==> src/rtl/fetch_stage.sv <==
// Instruction-fetch stage: owns the PC, drives a 1-cycle synchronous imem, and
// feeds IF/ID through a 2-entry skid buffer that absorbs responses during stalls.
module fetch_stage #(
  parameter int              XLEN      = 32,
  parameter logic [XLEN-1:0] RESET_PC  = '0,
  parameter logic [XLEN-1:0] NOP_INSTR = 32'h0000_0013
) (
  input  logic            clock,
  input  logic            reset,
  input  logic            stall,
  input  logic            redirect,
  input  logic [XLEN-1:0] redirect_pc,
  output logic            imem_req,
  output logic [XLEN-1:0] imem_addr,
  input  logic [XLEN-1:0] imem_rdata,
  output logic            if_id_valid,
  output logic [XLEN-1:0] if_id_pc,
  output logic [XLEN-1:0] if_id_instr
);

  logic [XLEN-1:0]          r_pc;
  logic                     r_inflight;
  logic [XLEN-1:0]          r_inflight_pc;
  logic [1:0]               r_count;
  logic [1:0][XLEN-1:0]     r_buf_pc;
  logic [1:0][XLEN-1:0]     r_buf_instr;
  logic                     r_id_valid;
  logic [XLEN-1:0]          r_id_pc;
  logic [XLEN-1:0]          r_id_instr;

  logic                     w_req;
  logic [XLEN-1:0]          w_addr;
  logic [XLEN-1:0]          w_pc_n;
  logic [1:0]               w_occ;
  logic [1:0]               w_slot;
  logic                     w_take_incoming;
  logic [1:0]               w_count_n;
  logic [1:0][XLEN-1:0]     w_buf_pc_n;
  logic [1:0][XLEN-1:0]     w_buf_instr_n;
  logic                     w_id_valid_n;
  logic [XLEN-1:0]          w_id_pc_n;
  logic [XLEN-1:0]          w_id_instr_n;

  // Buffered entries plus the response still on its way; bounded by 2.
  assign w_occ = r_count + {1'b0, r_inflight};

  always_comb begin
    w_req           = 1'b0;
    w_addr          = r_pc;
    w_pc_n          = r_pc;
    w_slot          = r_count;
    w_take_incoming = 1'b0;
    w_count_n       = r_count;
    w_buf_pc_n      = r_buf_pc;
    w_buf_instr_n   = r_buf_instr;
    w_id_valid_n    = r_id_valid;
    w_id_pc_n       = r_id_pc;
    w_id_instr_n    = r_id_instr;

    if (redirect) begin
      w_req        = 1'b1;
      w_addr       = redirect_pc & ~XLEN'(3);
      w_pc_n       = w_addr + XLEN'(4);
      w_count_n    = 2'd0;
      w_id_valid_n = 1'b0;
      w_id_pc_n    = '0;
      w_id_instr_n = NOP_INSTR;
    end else begin
      w_req = !stall || (w_occ < 2'd2);
      if (w_req) begin
        w_pc_n = r_pc + XLEN'(4);
      end

      if (!stall) begin
        if (r_count != 2'd0) begin
          w_id_valid_n     = 1'b1;
          w_id_pc_n        = r_buf_pc[0];
          w_id_instr_n     = r_buf_instr[0];
          w_buf_pc_n[0]    = r_buf_pc[1];
          w_buf_instr_n[0] = r_buf_instr[1];
          w_slot           = r_count - 2'd1;
        end else if (r_inflight) begin
          w_take_incoming = 1'b1;
          w_id_valid_n    = 1'b1;
          w_id_pc_n       = r_inflight_pc;
          w_id_instr_n    = imem_rdata;
        end else begin
          w_id_valid_n = 1'b0;
          w_id_pc_n    = '0;
          w_id_instr_n = NOP_INSTR;
        end
      end

      // A response that IF/ID did not take goes to the tail, keeping program order.
      w_count_n = w_slot;
      if (r_inflight && !w_take_incoming && (w_slot != 2'd2)) begin
        w_buf_pc_n[w_slot[0]]    = r_inflight_pc;
        w_buf_instr_n[w_slot[0]] = imem_rdata;
        w_count_n                = w_slot + 2'd1;
      end
    end
  end

  always_ff @(posedge clock or negedge reset) begin
    if (!reset) begin
      r_pc        <= RESET_PC;
      r_inflight  <= 1'b0;
      r_count     <= 2'd0;
      r_id_valid  <= 1'b0;
      r_id_pc     <= '0;
      r_id_instr  <= NOP_INSTR;
    end else begin
      r_pc        <= w_pc_n;
      r_inflight  <= w_req;
      r_count     <= w_count_n;
      r_id_valid  <= w_id_valid_n;
      r_id_pc     <= w_id_pc_n;
      r_id_instr  <= w_id_instr_n;
    end
  end

  // Payload only; its meaning is qualified by r_inflight / r_count.
  always_ff @(posedge clock) begin
    r_inflight_pc <= w_addr;
    r_buf_pc      <= w_buf_pc_n;
    r_buf_instr   <= w_buf_instr_n;
  end

  overflow_chk: assert property (@(posedge clock) disable iff (!reset)
    !(stall && !redirect && r_inflight && (r_count == 2'd2)));

  assign imem_req    = w_req;
  assign imem_addr   = w_addr;
  assign if_id_valid = r_id_valid;
  assign if_id_pc    = r_id_pc;
  assign if_id_instr = r_id_instr;

endmodule

==> config.mk <==
export PLATFORM = asap7
export DESIGN_NAME = fetch_stage
export DESIGN_NICKNAME = d
export VERILOG_FILES = /design/src/rtl/fetch_stage.sv
export SDC_FILE = /design/constraint.sdc
export NUM_CORES = 1
export LEC_CHECK = 0
export BUFFER_PORTS_ARGS = -buffer_cell BUFx2_ASAP7_75t_R
export CORE_ASPECT_RATIO = 1.4
export CORE_MARGIN = 3
export CORE_UTILIZATION = 47
export CORNER = BC
export CTS_CLUSTER_DIAMETER = 5
export DETAILED_ROUTE_END_ITERATION = 8
export PLACE_DENSITY = 0.68
export SETUP_SLACK_MARGIN = 5.0
export SYNTH_ARGS = -nofsm -noshare
export SYNTH_HDL_FRONTEND = slang
export SYNTH_SLANG_ARGS = --single-unit
==> constraint.sdc <==
# times in ps, capacitances in fF
create_clock -name clock -period 300 [get_ports clock]
set_clock_uncertainty 15 [all_clocks]
set_input_delay 30 -clock clock [delete_from_list [all_inputs] [get_ports clock]]
set_output_delay 30 -clock clock [all_outputs]
set_load 1 [all_outputs]
==> results.toml, run 1 <==
[hold_path]
hold-path-endpoint = "if_id_instr[13]"
worstHoldStart = "imem_rdata[13]"
holdPathStages = 7
min-delay-path-class = "in -> reg"

[pwr]
p_leak_uw = 0.119
power-per-cell-area_nw_per_um2 = 21500
ir_worst_vdd_mv = 11.9

[worst_setup_path]
crit-reg2reg-capture = "r_pc[31]"
worst-r2r-setup-slack_ps = 31
critical_path.startpoint_type = "flop"
depth_of_the_worst_register_to_register_path = 6
cpMaxStageDelayCell = "DFFASRHQNx1"
crit_arrival_ps = 237
slowest_delay_ps = 46
path_max_fanout = 29
r2r_start = "r_pc[15]"
worstSetupPathType = "reg -> out"
capturing_element_type_of_the_critical_path = "output pin"
critical_path.startpoint = "r_inflight"
worst_path_cell_trace = "NOR2x1 -> XNOR2x2 -> AND2x2 -> INVx1 -> BUFx10 -> BUFx2"
timing.critical_path.depth = 6
family_of_cells_with_the_greatest_summed_delay_on_the_critical_path = "buffers and inverters"
worst_ep_required_time_ps = 255
path_buf_inv = 3

[grt]
grt_start_max_net_pins = 39
overflow = 0
grt_use_total_pct = 7.61
grt_pass1_wl_mm = 6.40
first_global_vias = 11900

[synth]
post_synthesis_instance_area_um2 = 171
synth.lib_cells_used.distinct = 40
synthArstFlopShare_pct = 38.6
yosysWarningCount = 1
synth_simple_gate_area_share_pct = 15.8
synth_most_common_cell = "DFFHQNx1"
top_cells_by_count_synth = "DFFHQNx1, AO21x1, OAI22x1, NOR2x1, DFFASRHQNx1"
syn-mean-instance-area_um2 = 0.147
yosys_register_bits = 254
synth_fa_ha_area_share_pct = 0
post-synth-top-area-fraction_pct = 26.5
synth_top_flop_cell = "DFFHQNx1"
synth-xor-area-share_pct = 1.12
synth_sequential_area_ratio_pct = 48.2
synthDominantAreaCellType = "DFFHQNx1"
synthCells = 1169
dominant_combinational_cell_family_by_area_after_synthesis = "compound AO/OA/AOI/OAI gates"
compound_gate_fraction_of_synth_area_pct = 28.1
ranking_of_synthesized_cells_by_area = "DFFHQNx1, DFFASRHQNx1, OAI22x1"

[status]
outcome = "completed"

[detailed_routing]
ant_nets = 0
remaining_drc_errors = 0
drt_iter0_markers = 353
num_vias = 12700
wire_per_inst_um = 2.21
first_pass_iters = 4
drt-vias-per-instance = 6.84
drt_wl_total_mm = 4.11

[final_layout]
finish.net_count = 1739
antenna_diode_count = 0
drive_above_1_share_pct = 40.4
flow.area_growth_from_synthesis_pct = 30.8
layout.core_utilization_pct = 62.9

[timing]
max_slew_margin_pct = 50.8
fin_setup_tns_ps = 0
report.final.hold_viol_count = 0
unrepaired_setup_endpoints_after_global_routing = "no"
timing_worst_slew_pin_value_ps = 158
finalMaxSlewViolations = 0
max_clock_freq_mhz = 3550
layout_min_cycle_time_ps = 282
setup_ws_post_layout_ps = 18.0
fin_crit_share_pct = 94.0
finalSetupViolCount = 0
finalHoldWorstSlack_ps = 3.17

[floorplan]
io-pin-count = 166
core_region_area_um2 = 356
num_rows = 82
die_area_um2 = 633
floorplan.initialDensity_pct = 48.1
chipWidth_um = 22.1
die_height_um = 28.6

[clock_tree]
max-clock-path-buffers = 3
clock_sink_count = 254
cts_tree = "built"
path_clk_slew_ps = 11
worst_skew_pair.late_latency_ps = 79
cts_buffers = 29
htree_levels = 1
clockRootBuffer = "BUFx8"

[flow_run]
max-cap-violations = 0

[placed_design]
hpwl_dp_mm = 2.83
globalplace.congestion = 0.543
dp_slack_ps = 20.9
placement.io_buffers = 161
==> sequential cells by signal, indices dropped and copies added, names as in the netlist <==
name,count
r_buf_instr,64
r_buf_pc,62
if_id_instr,32
if_id_pc,32
r_inflight_pc,30
r_pc,30
r_count,2
if_id_valid,1
r_inflight,1
==> where the power goes <==
group	internal (uW)	switching, uW
logic	617	538
registers	1680	247
clock network	1020	716
==> per-layer routing <==
layer / wire length (um) / global-route usage, %
M7: 0 / 0
M5: 97 / 1.35
M2: 1480 / 16.3
M4: 473 / 3.33
M6: 0 / 0
M3: 2060 / 15.9
==> cell type report <==
class	count	area (um^2)
Tie cell	100	4.37
Clock buffer	34	9.89
Sequential cell	254	82.6
Clock inverter	20	5.02
Fill cell	1779	132
Tap cell	164	4.78
Multi-Input combinational cell	721	77.3
Inverter	97	4.26
Timing Repair Buffer	468	35.9
==> cells in the final DEF (no fill, tap or decap), types with 4 or more instances in the layout <==
cell | Yosys | final
BUFx2 | 84 | 419
DFFHQNx1 | 156 | 156
OAI21x1 | 7 | 7
AOI21x1 | 35 | 35
AOI211x1 | 5 | 5
BUFx6f | 2 | 16
XOR2x2 | 5 | 5
AND3x1 | 45 | 45
OR2x2 | 5 | 5
AO32x1 | 4 | 4
AO21x1 | 145 | 144
TIEHIx1 | 1 | 98
BUFx3 | 7 | 31
NOR2x1 | 99 | 99
INVx1 | 96 | 96
NAND2x1 | 52 | 50
OA22x2 | 30 | 30
OA21x2 | 48 | 48
DFFASRHQNx1 | 98 | 98
OR3x1 | 22 | 22
AND2x2 | 52 | 52
BUFx16f | 0 | 26
OA211x2 | 5 | 5
XNOR2x2 | 7 | 7
OAI22x1 | 122 | 122
BUFx8 | 0 | 5
NAND3x1 | 7 | 7
AND4x1 | 8 | 8
==> cell families after synthesis <==
| family | count (synthesis) |
|---|---|
| xor+xnor | 12 |
| compound gates | 411 |
| flops | 254 |
| buf+inv | 192 |
| other cells | 2 |
| simple gates | 298 |
==> how the worst max path moves through the flow <==
stage	end	slack, ps
final	imem_req	18
after floorplan	r_pc[31]	57
after global routing	imem_req	6
after detailed placement	r_pc[31]	21
after CTS	imem_req	6
after global placement	r_pc[31]	24
==> what timing repair did <==
item / CTS / global route
gates resized for setup: 1 / 3
setup endpoints to repair: 1 / 1
cloned: 0 / 0
hold endpoints to repair: 217 / 0
setup buffers: 3 / 0
hold buffers: 259 / 0
==> stage by stage <==
step	power (uW)	instance area, um^2	cells
after floorplan	2760	176	1267
after global placement	2950	190	1542
after detailed placement	2960	190	1542
after CTS	4830	224	1858
after global routing	4950	224	1858
final	4810	224	1858
==> tightest hold or removal path: stages <==
cell     delay (ps)
BUFx2            10
BUFx2            12
BUFx2            12
BUFx2            15
NOR2x1            8
AO21x1           11
OAI22x1           6
Note: power is estimated with default switching activity, not from simulation.
==> inputs of run 2 (changes only) <==
--- a/config.mk
+++ b/config.mk
@@ -7,7 +7,7 @@
 export LEC_CHECK = 0
 export BUFFER_PORTS_ARGS = -buffer_cell BUFx2_ASAP7_75t_R
 export CORE_ASPECT_RATIO = 1.4
-export CORE_MARGIN = 3
+export CORE_MARGIN = 1
 export CORE_UTILIZATION = 47
 export CORNER = BC
 export CTS_CLUSTER_DIAMETER = 5
==> results.toml, run 2 (synthesis results as in run 1) <==
[detailed_routing]
drt_iter0_markers = 273
remaining_drc_errors = 0
num_vias = 12600
ant_nets = 0
wire_per_inst_um = 2.04
first_pass_iters = 4
drt-vias-per-instance = 6.84
drt_wl_total_mm = 3.76

[placed_design]
placement.io_buffers = 161
numPlacedInstances = 1542
globalplace.congestion = 0.523
hpwl_dp_mm = 2.46
dp_slack_ps = 14.6

[floorplan]
io-pin-count = 166
chipWidth_um = 18.1
num_rows = 83
die_height_um = 24.6
core_region_area_um2 = 361
die_area_um2 = 446
floorplan.initialDensity_pct = 47.5

[grt]
grt_pass1_wl_mm = 6.01
grt_start_max_net_pins = 57
first_global_vias = 12200
grt_use_total_pct = 10.1
overflow = 0

[timing]
timing_worst_slew_pin_value_ps = 160
unrepaired_setup_endpoints_after_global_routing = "no"
max_slew_margin_pct = 50.1
fin_crit_share_pct = 94.4
finalSetupViolCount = 0
finalMaxSlewViolations = 0
fin_setup_tns_ps = 0
layout_min_cycle_time_ps = 283
max_clock_freq_mhz = 3530
report.final.hold_viol_count = 0
setup_ws_post_layout_ps = 16.7

[pwr]
p_leak_uw = 0.118
power.internal_uw = 3340
power.share.switching_pct = 30.3
ir_worst_vdd_mv = 14.9
power.share.sequential_pct = 40.2
power-per-cell-area_nw_per_um2 = 21500
net_switching_power_uw = 1450
power_frac_comb_pct = 24.1
post-layout-total-power_uw = 4790
power.clock.fraction_pct = 35.7

[worst_setup_path]
critical_path.startpoint_type = "flop"
worstSetupPathType = "reg -> out"
capturing_element_type_of_the_critical_path = "output pin"
path_buf_inv = 3
family_of_cells_with_the_greatest_summed_delay_on_the_critical_path = "buffers and inverters"
crit_arrival_ps = 238
worst_path_cell_trace = "NOR2x1 -> XNOR2x2 -> AND2x4 -> INVx1 -> BUFx5 -> BUFx2"
cpMaxStageDelayCell = "DFFASRHQNx1"
worst_ep_required_time_ps = 255
path_max_fanout = 18
slowest_delay_ps = 44

[clock_tree]
clock_sink_count = 254
cts_tree = "built"
max-clock-path-buffers = 3
worst_skew_pair.late_latency_ps = 74
cts_buffers = 29
path_clk_slew_ps = 11
htree_levels = 1
clockRootBuffer = "BUFx8"

[status]
outcome = "completed"

[final_layout]
regMostFlops = "r_buf_instr"
flow.area_growth_from_synthesis_pct = 29.9
antenna_diode_count = 0
mostFrequentLayoutCells = "BUFx2, DFFHQNx1, AO21x1"
finish.net_count = 1726
layout.cells.most_common = "BUFx2"
drive_above_1_share_pct = 39.9
finalNonFillerCells = 1846
top_regs = "r_buf_instr: 64 flops, r_buf_pc: 62 flops"
largest_reg_flops = 64
layout.core_utilization_pct = 61.8

[hold_path]
min-delay-path-class = "in -> reg"

[flow_run]
max-cap-violations = 0
[run 2: power groups by stage]
stage	clock network [uW]	logic, uW	registers [uW]
2_1_floorplan	0	831	1930
3_3_place_gp	0	993	1950
3_5_place_dp	0	1000	1960
4_1_cts	1720	1150	1920
5_1_grt	1770	1210	1940
6_report	1710	1150	1920
[run 2: tightest hold or removal path, stage by stage]
cell and delay, ps:
BUFx4 27, AO21x1 27, BUFx2 16
[run 2: final timing paths]
kind	depth (start not counted)	slack, ps	from	end
worst max-delay path	6	17	r_inflight	imem_req
worst min-delay path	3	2	redirect	r_inflight_pc[6]
worst max register to register	7	37	r_pc[6]	r_pc[19]
worst min register to register	1	20	r_buf_pc[10]	r_buf_pc[10]
max in group asynchronous	8	176	reset	if_id_instr[0]
min in group asynchronous	7	14	reset	if_id_pc[21]
[run 2: layout make-up]
| type | instances | area (um^2) |
|---|---|---|
| Multi-Input combinational cell | 721 | 77.4 |
| Clock inverter | 18 | 3.97 |
| Sequential cell | 254 | 82.6 |
| Inverter | 97 | 4.26 |
| Tie cell | 100 | 4.37 |
| Timing Repair Buffer | 455 | 34.9 |
| Fill cell | 1771 | 138 |
| Tap cell | 166 | 4.84 |
| Clock buffer | 35 | 10.4 |
[run 2: per-stage QoR]
stage,cell area (um^2),hold slack [ps]
after floorplan,176,-10.8
after global placement,190,18.7
after detailed placement,190,18.6
after CTS,223,0.253
after global routing,223,0.0500
final,223,2.12
[run 2: repair_timing]
| action | in CTS | in global routing |
|---|---|---|
| hold endpoints to repair | 251 | 0 |
| setup endpoints to repair | 1 | 1 |
| hold buffers | 248 | 0 |
| gates resized for setup | 1 | 2 |
| setup buffers | 3 | 0 |
[run 2: layer usage]
metal	vias up	wire length [um]	global-route usage, %
M3	652	1980	22.3
M4	94	340	2.36
M2	6963	1350	22.2
M5	0	85	1.98
M6	0	0	0
M7	-	0	0
M1	4915	-	-
==> inputs of run 3 (changes only) <==
==> constraint.sdc (replaced) <==
# times in ps, capacitances in fF
create_clock -name clock -period 360 [get_ports clock]
set_clock_uncertainty 15 [all_clocks]
set_input_delay 36 -clock clock [delete_from_list [all_inputs] [get_ports clock]]
set_output_delay 36 -clock clock [all_outputs]
set_load 1 [all_outputs]
==> results.toml, run 3 (synthesis results as in run 1) <==
[detailed_routing]
drt-vias-per-instance = 6.95
remaining_drc_errors = 0
num_vias = 12600
drt_wl_total_mm = 3.81
wire_per_inst_um = 2.11
first_pass_iters = 4
drt_iter0_markers = 251
ant_nets = 0

[grt]
first_global_vias = 12100
overflow = 0
grt_pass1_wl_mm = 6.08
grt_start_max_net_pins = 44
grt_use_total_pct = 10.3

[hold_path]
min-delay-path-class = "in -> reg"

[timing]
unrepaired_setup_endpoints_after_global_routing = "no"
layout_min_cycle_time_ps = 323
finalMaxSlewViolations = 0
report.final.hold_viol_count = 0
fin_crit_share_pct = 89.7
finalSetupViolCount = 0
fin_setup_tns_ps = 0
timing_worst_slew_pin_value_ps = 145
max_clock_freq_mhz = 3100
max_slew_margin_pct = 54.6
setup_ws_post_layout_ps = 37.1

[worst_setup_path]
critical_path.startpoint_type = "flop"
worstSetupPathType = "reg -> out"
worst-r2r-setup-slack_ps = 81
path_max_fanout = 18
capturing_element_type_of_the_critical_path = "output pin"
critical_path.startpoint = "r_count[1]"
crit-reg2reg-capture = "r_buf_instr[33]"
depth_of_the_worst_register_to_register_path = 9
worst_ep_required_time_ps = 309
r2r_start = "r_count[0]"
cp-endpoint = "imem_req"
crit_arrival_ps = 272

[floorplan]
core_region_area_um2 = 361
num_rows = 83
die_area_um2 = 446
io-pin-count = 166
floorplan.initialDensity_pct = 47.5
chipWidth_um = 18.1
die_height_um = 24.6

[clock_tree]
cts_buffers = 29
clockRootBuffer = "BUFx8"
cts_tree = "built"
path_clk_slew_ps = 13
worst_skew_pair.late_latency_ps = 76
cts_resized = 0
clock_sink_count = 254
htree_levels = 1
max-clock-path-buffers = 3

[pwr]
net_switching_power_uw = 1230
ir_worst_vdd_mv = 9.62
post-layout-total-power_uw = 3900
power.share.switching_pct = 31.5
power.share.sequential_pct = 41.0
power.clock.fraction_pct = 34.8
power_frac_comb_pct = 24.2
power.internal_uw = 2670
power-per-cell-area_nw_per_um2 = 17800
p_leak_uw = 0.115

[placed_design]
placement.io_buffers = 161
globalplace.congestion = 0.534
placedInstanceArea_um2 = 189
dp_slack_ps = 55.2
hpwl_dp_mm = 2.48

[final_layout]
mostFrequentLayoutCells = "BUFx2, DFFHQNx1, AO21x1"
layout.core_utilization_pct = 60.9
finish.net_count = 1688
top_regs = "r_buf_instr: 64 flops, r_buf_pc: 62 flops"
largest_reg_flops = 64
number_of_filler_instances_in_the_final_layout = 1841
drive_above_1_share_pct = 38.6
antenna_diode_count = 0
regMostFlops = "r_buf_instr"
flow.area_growth_from_synthesis_pct = 28.0
layout.cells.most_common = "BUFx2"
finalInstanceArea_um2 = 219

[flow_run]
max-cap-violations = 0

[status]
outcome = "completed"
==> run 3: cell count changes in the layout (fill, tap and decap cells not counted), sizes merged <==
cell,before,now
BUF,490,448
CKINVDC,9,12
INV,106,108
==> run 3: timing repair <==
| action | 4_1_cts | 5_1_grt |
|---|---|---|
| setup buffers | 0 | 0 |
| endpoints found under the hold margin | 181 | 2 |
| hold buffers | 214 | 2 |
==> run 3: cell type report <==
| class | instances | area (um^2) | area share (%) |
|---|---|---|---|
| clock inverter | 23 | 5.22 | 2.38 |
| clock buffer | 31 | 9.05 | 4.13 |
| inverter | 97 | 4.26 | 1.94 |
| tie | 100 | 4.37 | 1.99 |
| tap | 166 | 4.84 | 2.21 |
| sequential | 254 | 82.6 | 37.7 |
| timing repair buffer | 417 | 31.8 | 14.5 |
| multi-input combinational | 721 | 77.3 | 35.2 |
==> run 3: per-stage QoR <==
stage               cells  hold WS [ps]
floorplan            1267         -4.79
global placement     1539          20.1
detailed placement   1539          20.2
CTS                  1807        0.0188
global route         1809         0.211
finish               1809          1.77
==> run 3: power groups by stage <==
stage	sequential [uW]	clock, uW	combinational (uW)
after floorplan	1600	0	693
after global placement	1620	0	830
after detailed placement	1630	0	838
after CTS	1600	1370	945
after global routing	1620	1410	991
final	1600	1360	946
==> run 3: worst min-delay path by stage <==
stage	from	cells past startpoint	endpoint	slack, ps
2_1_floorplan	reset	0	if_id_instr[0]	-5
3_3_place_gp	r_buf_instr[31]	1	r_buf_instr[31]	20
3_5_place_dp	r_buf_instr[13]	1	r_buf_instr[13]	20
4_1_cts	redirect_pc[30]	6	r_inflight_pc[30]	0.02
5_1_grt	redirect_pc[30]	6	r_inflight_pc[30]	0.2
6_report	redirect_pc[14]	5	r_inflight_pc[14]	2
==> run 3: metal layers <==
| metal | wire length, um | track usage [%] | up-vias |
|---|---|---|---|
| M4 | 310 | 2.10 | 93 |
| M6 | 0 | 0 | 0 |
| M2 | 1390 | 22.6 | 7008 |
| M3 | 2020 | 22.9 | 636 |
| M1 | - | - | 4840 |
| M5 | 87 | 2.07 | 0 |
| M7 | 0 | 0 | - |
==> run 3: worst max-delay path, stage by stage, from the launching register on <==
cell and delay, ps:
DFFASRHQNx1 61, BUFx3 34, XNOR2x2 34, AND2x2 17
INVx1 8, BUFx3 22, BUFx2 18
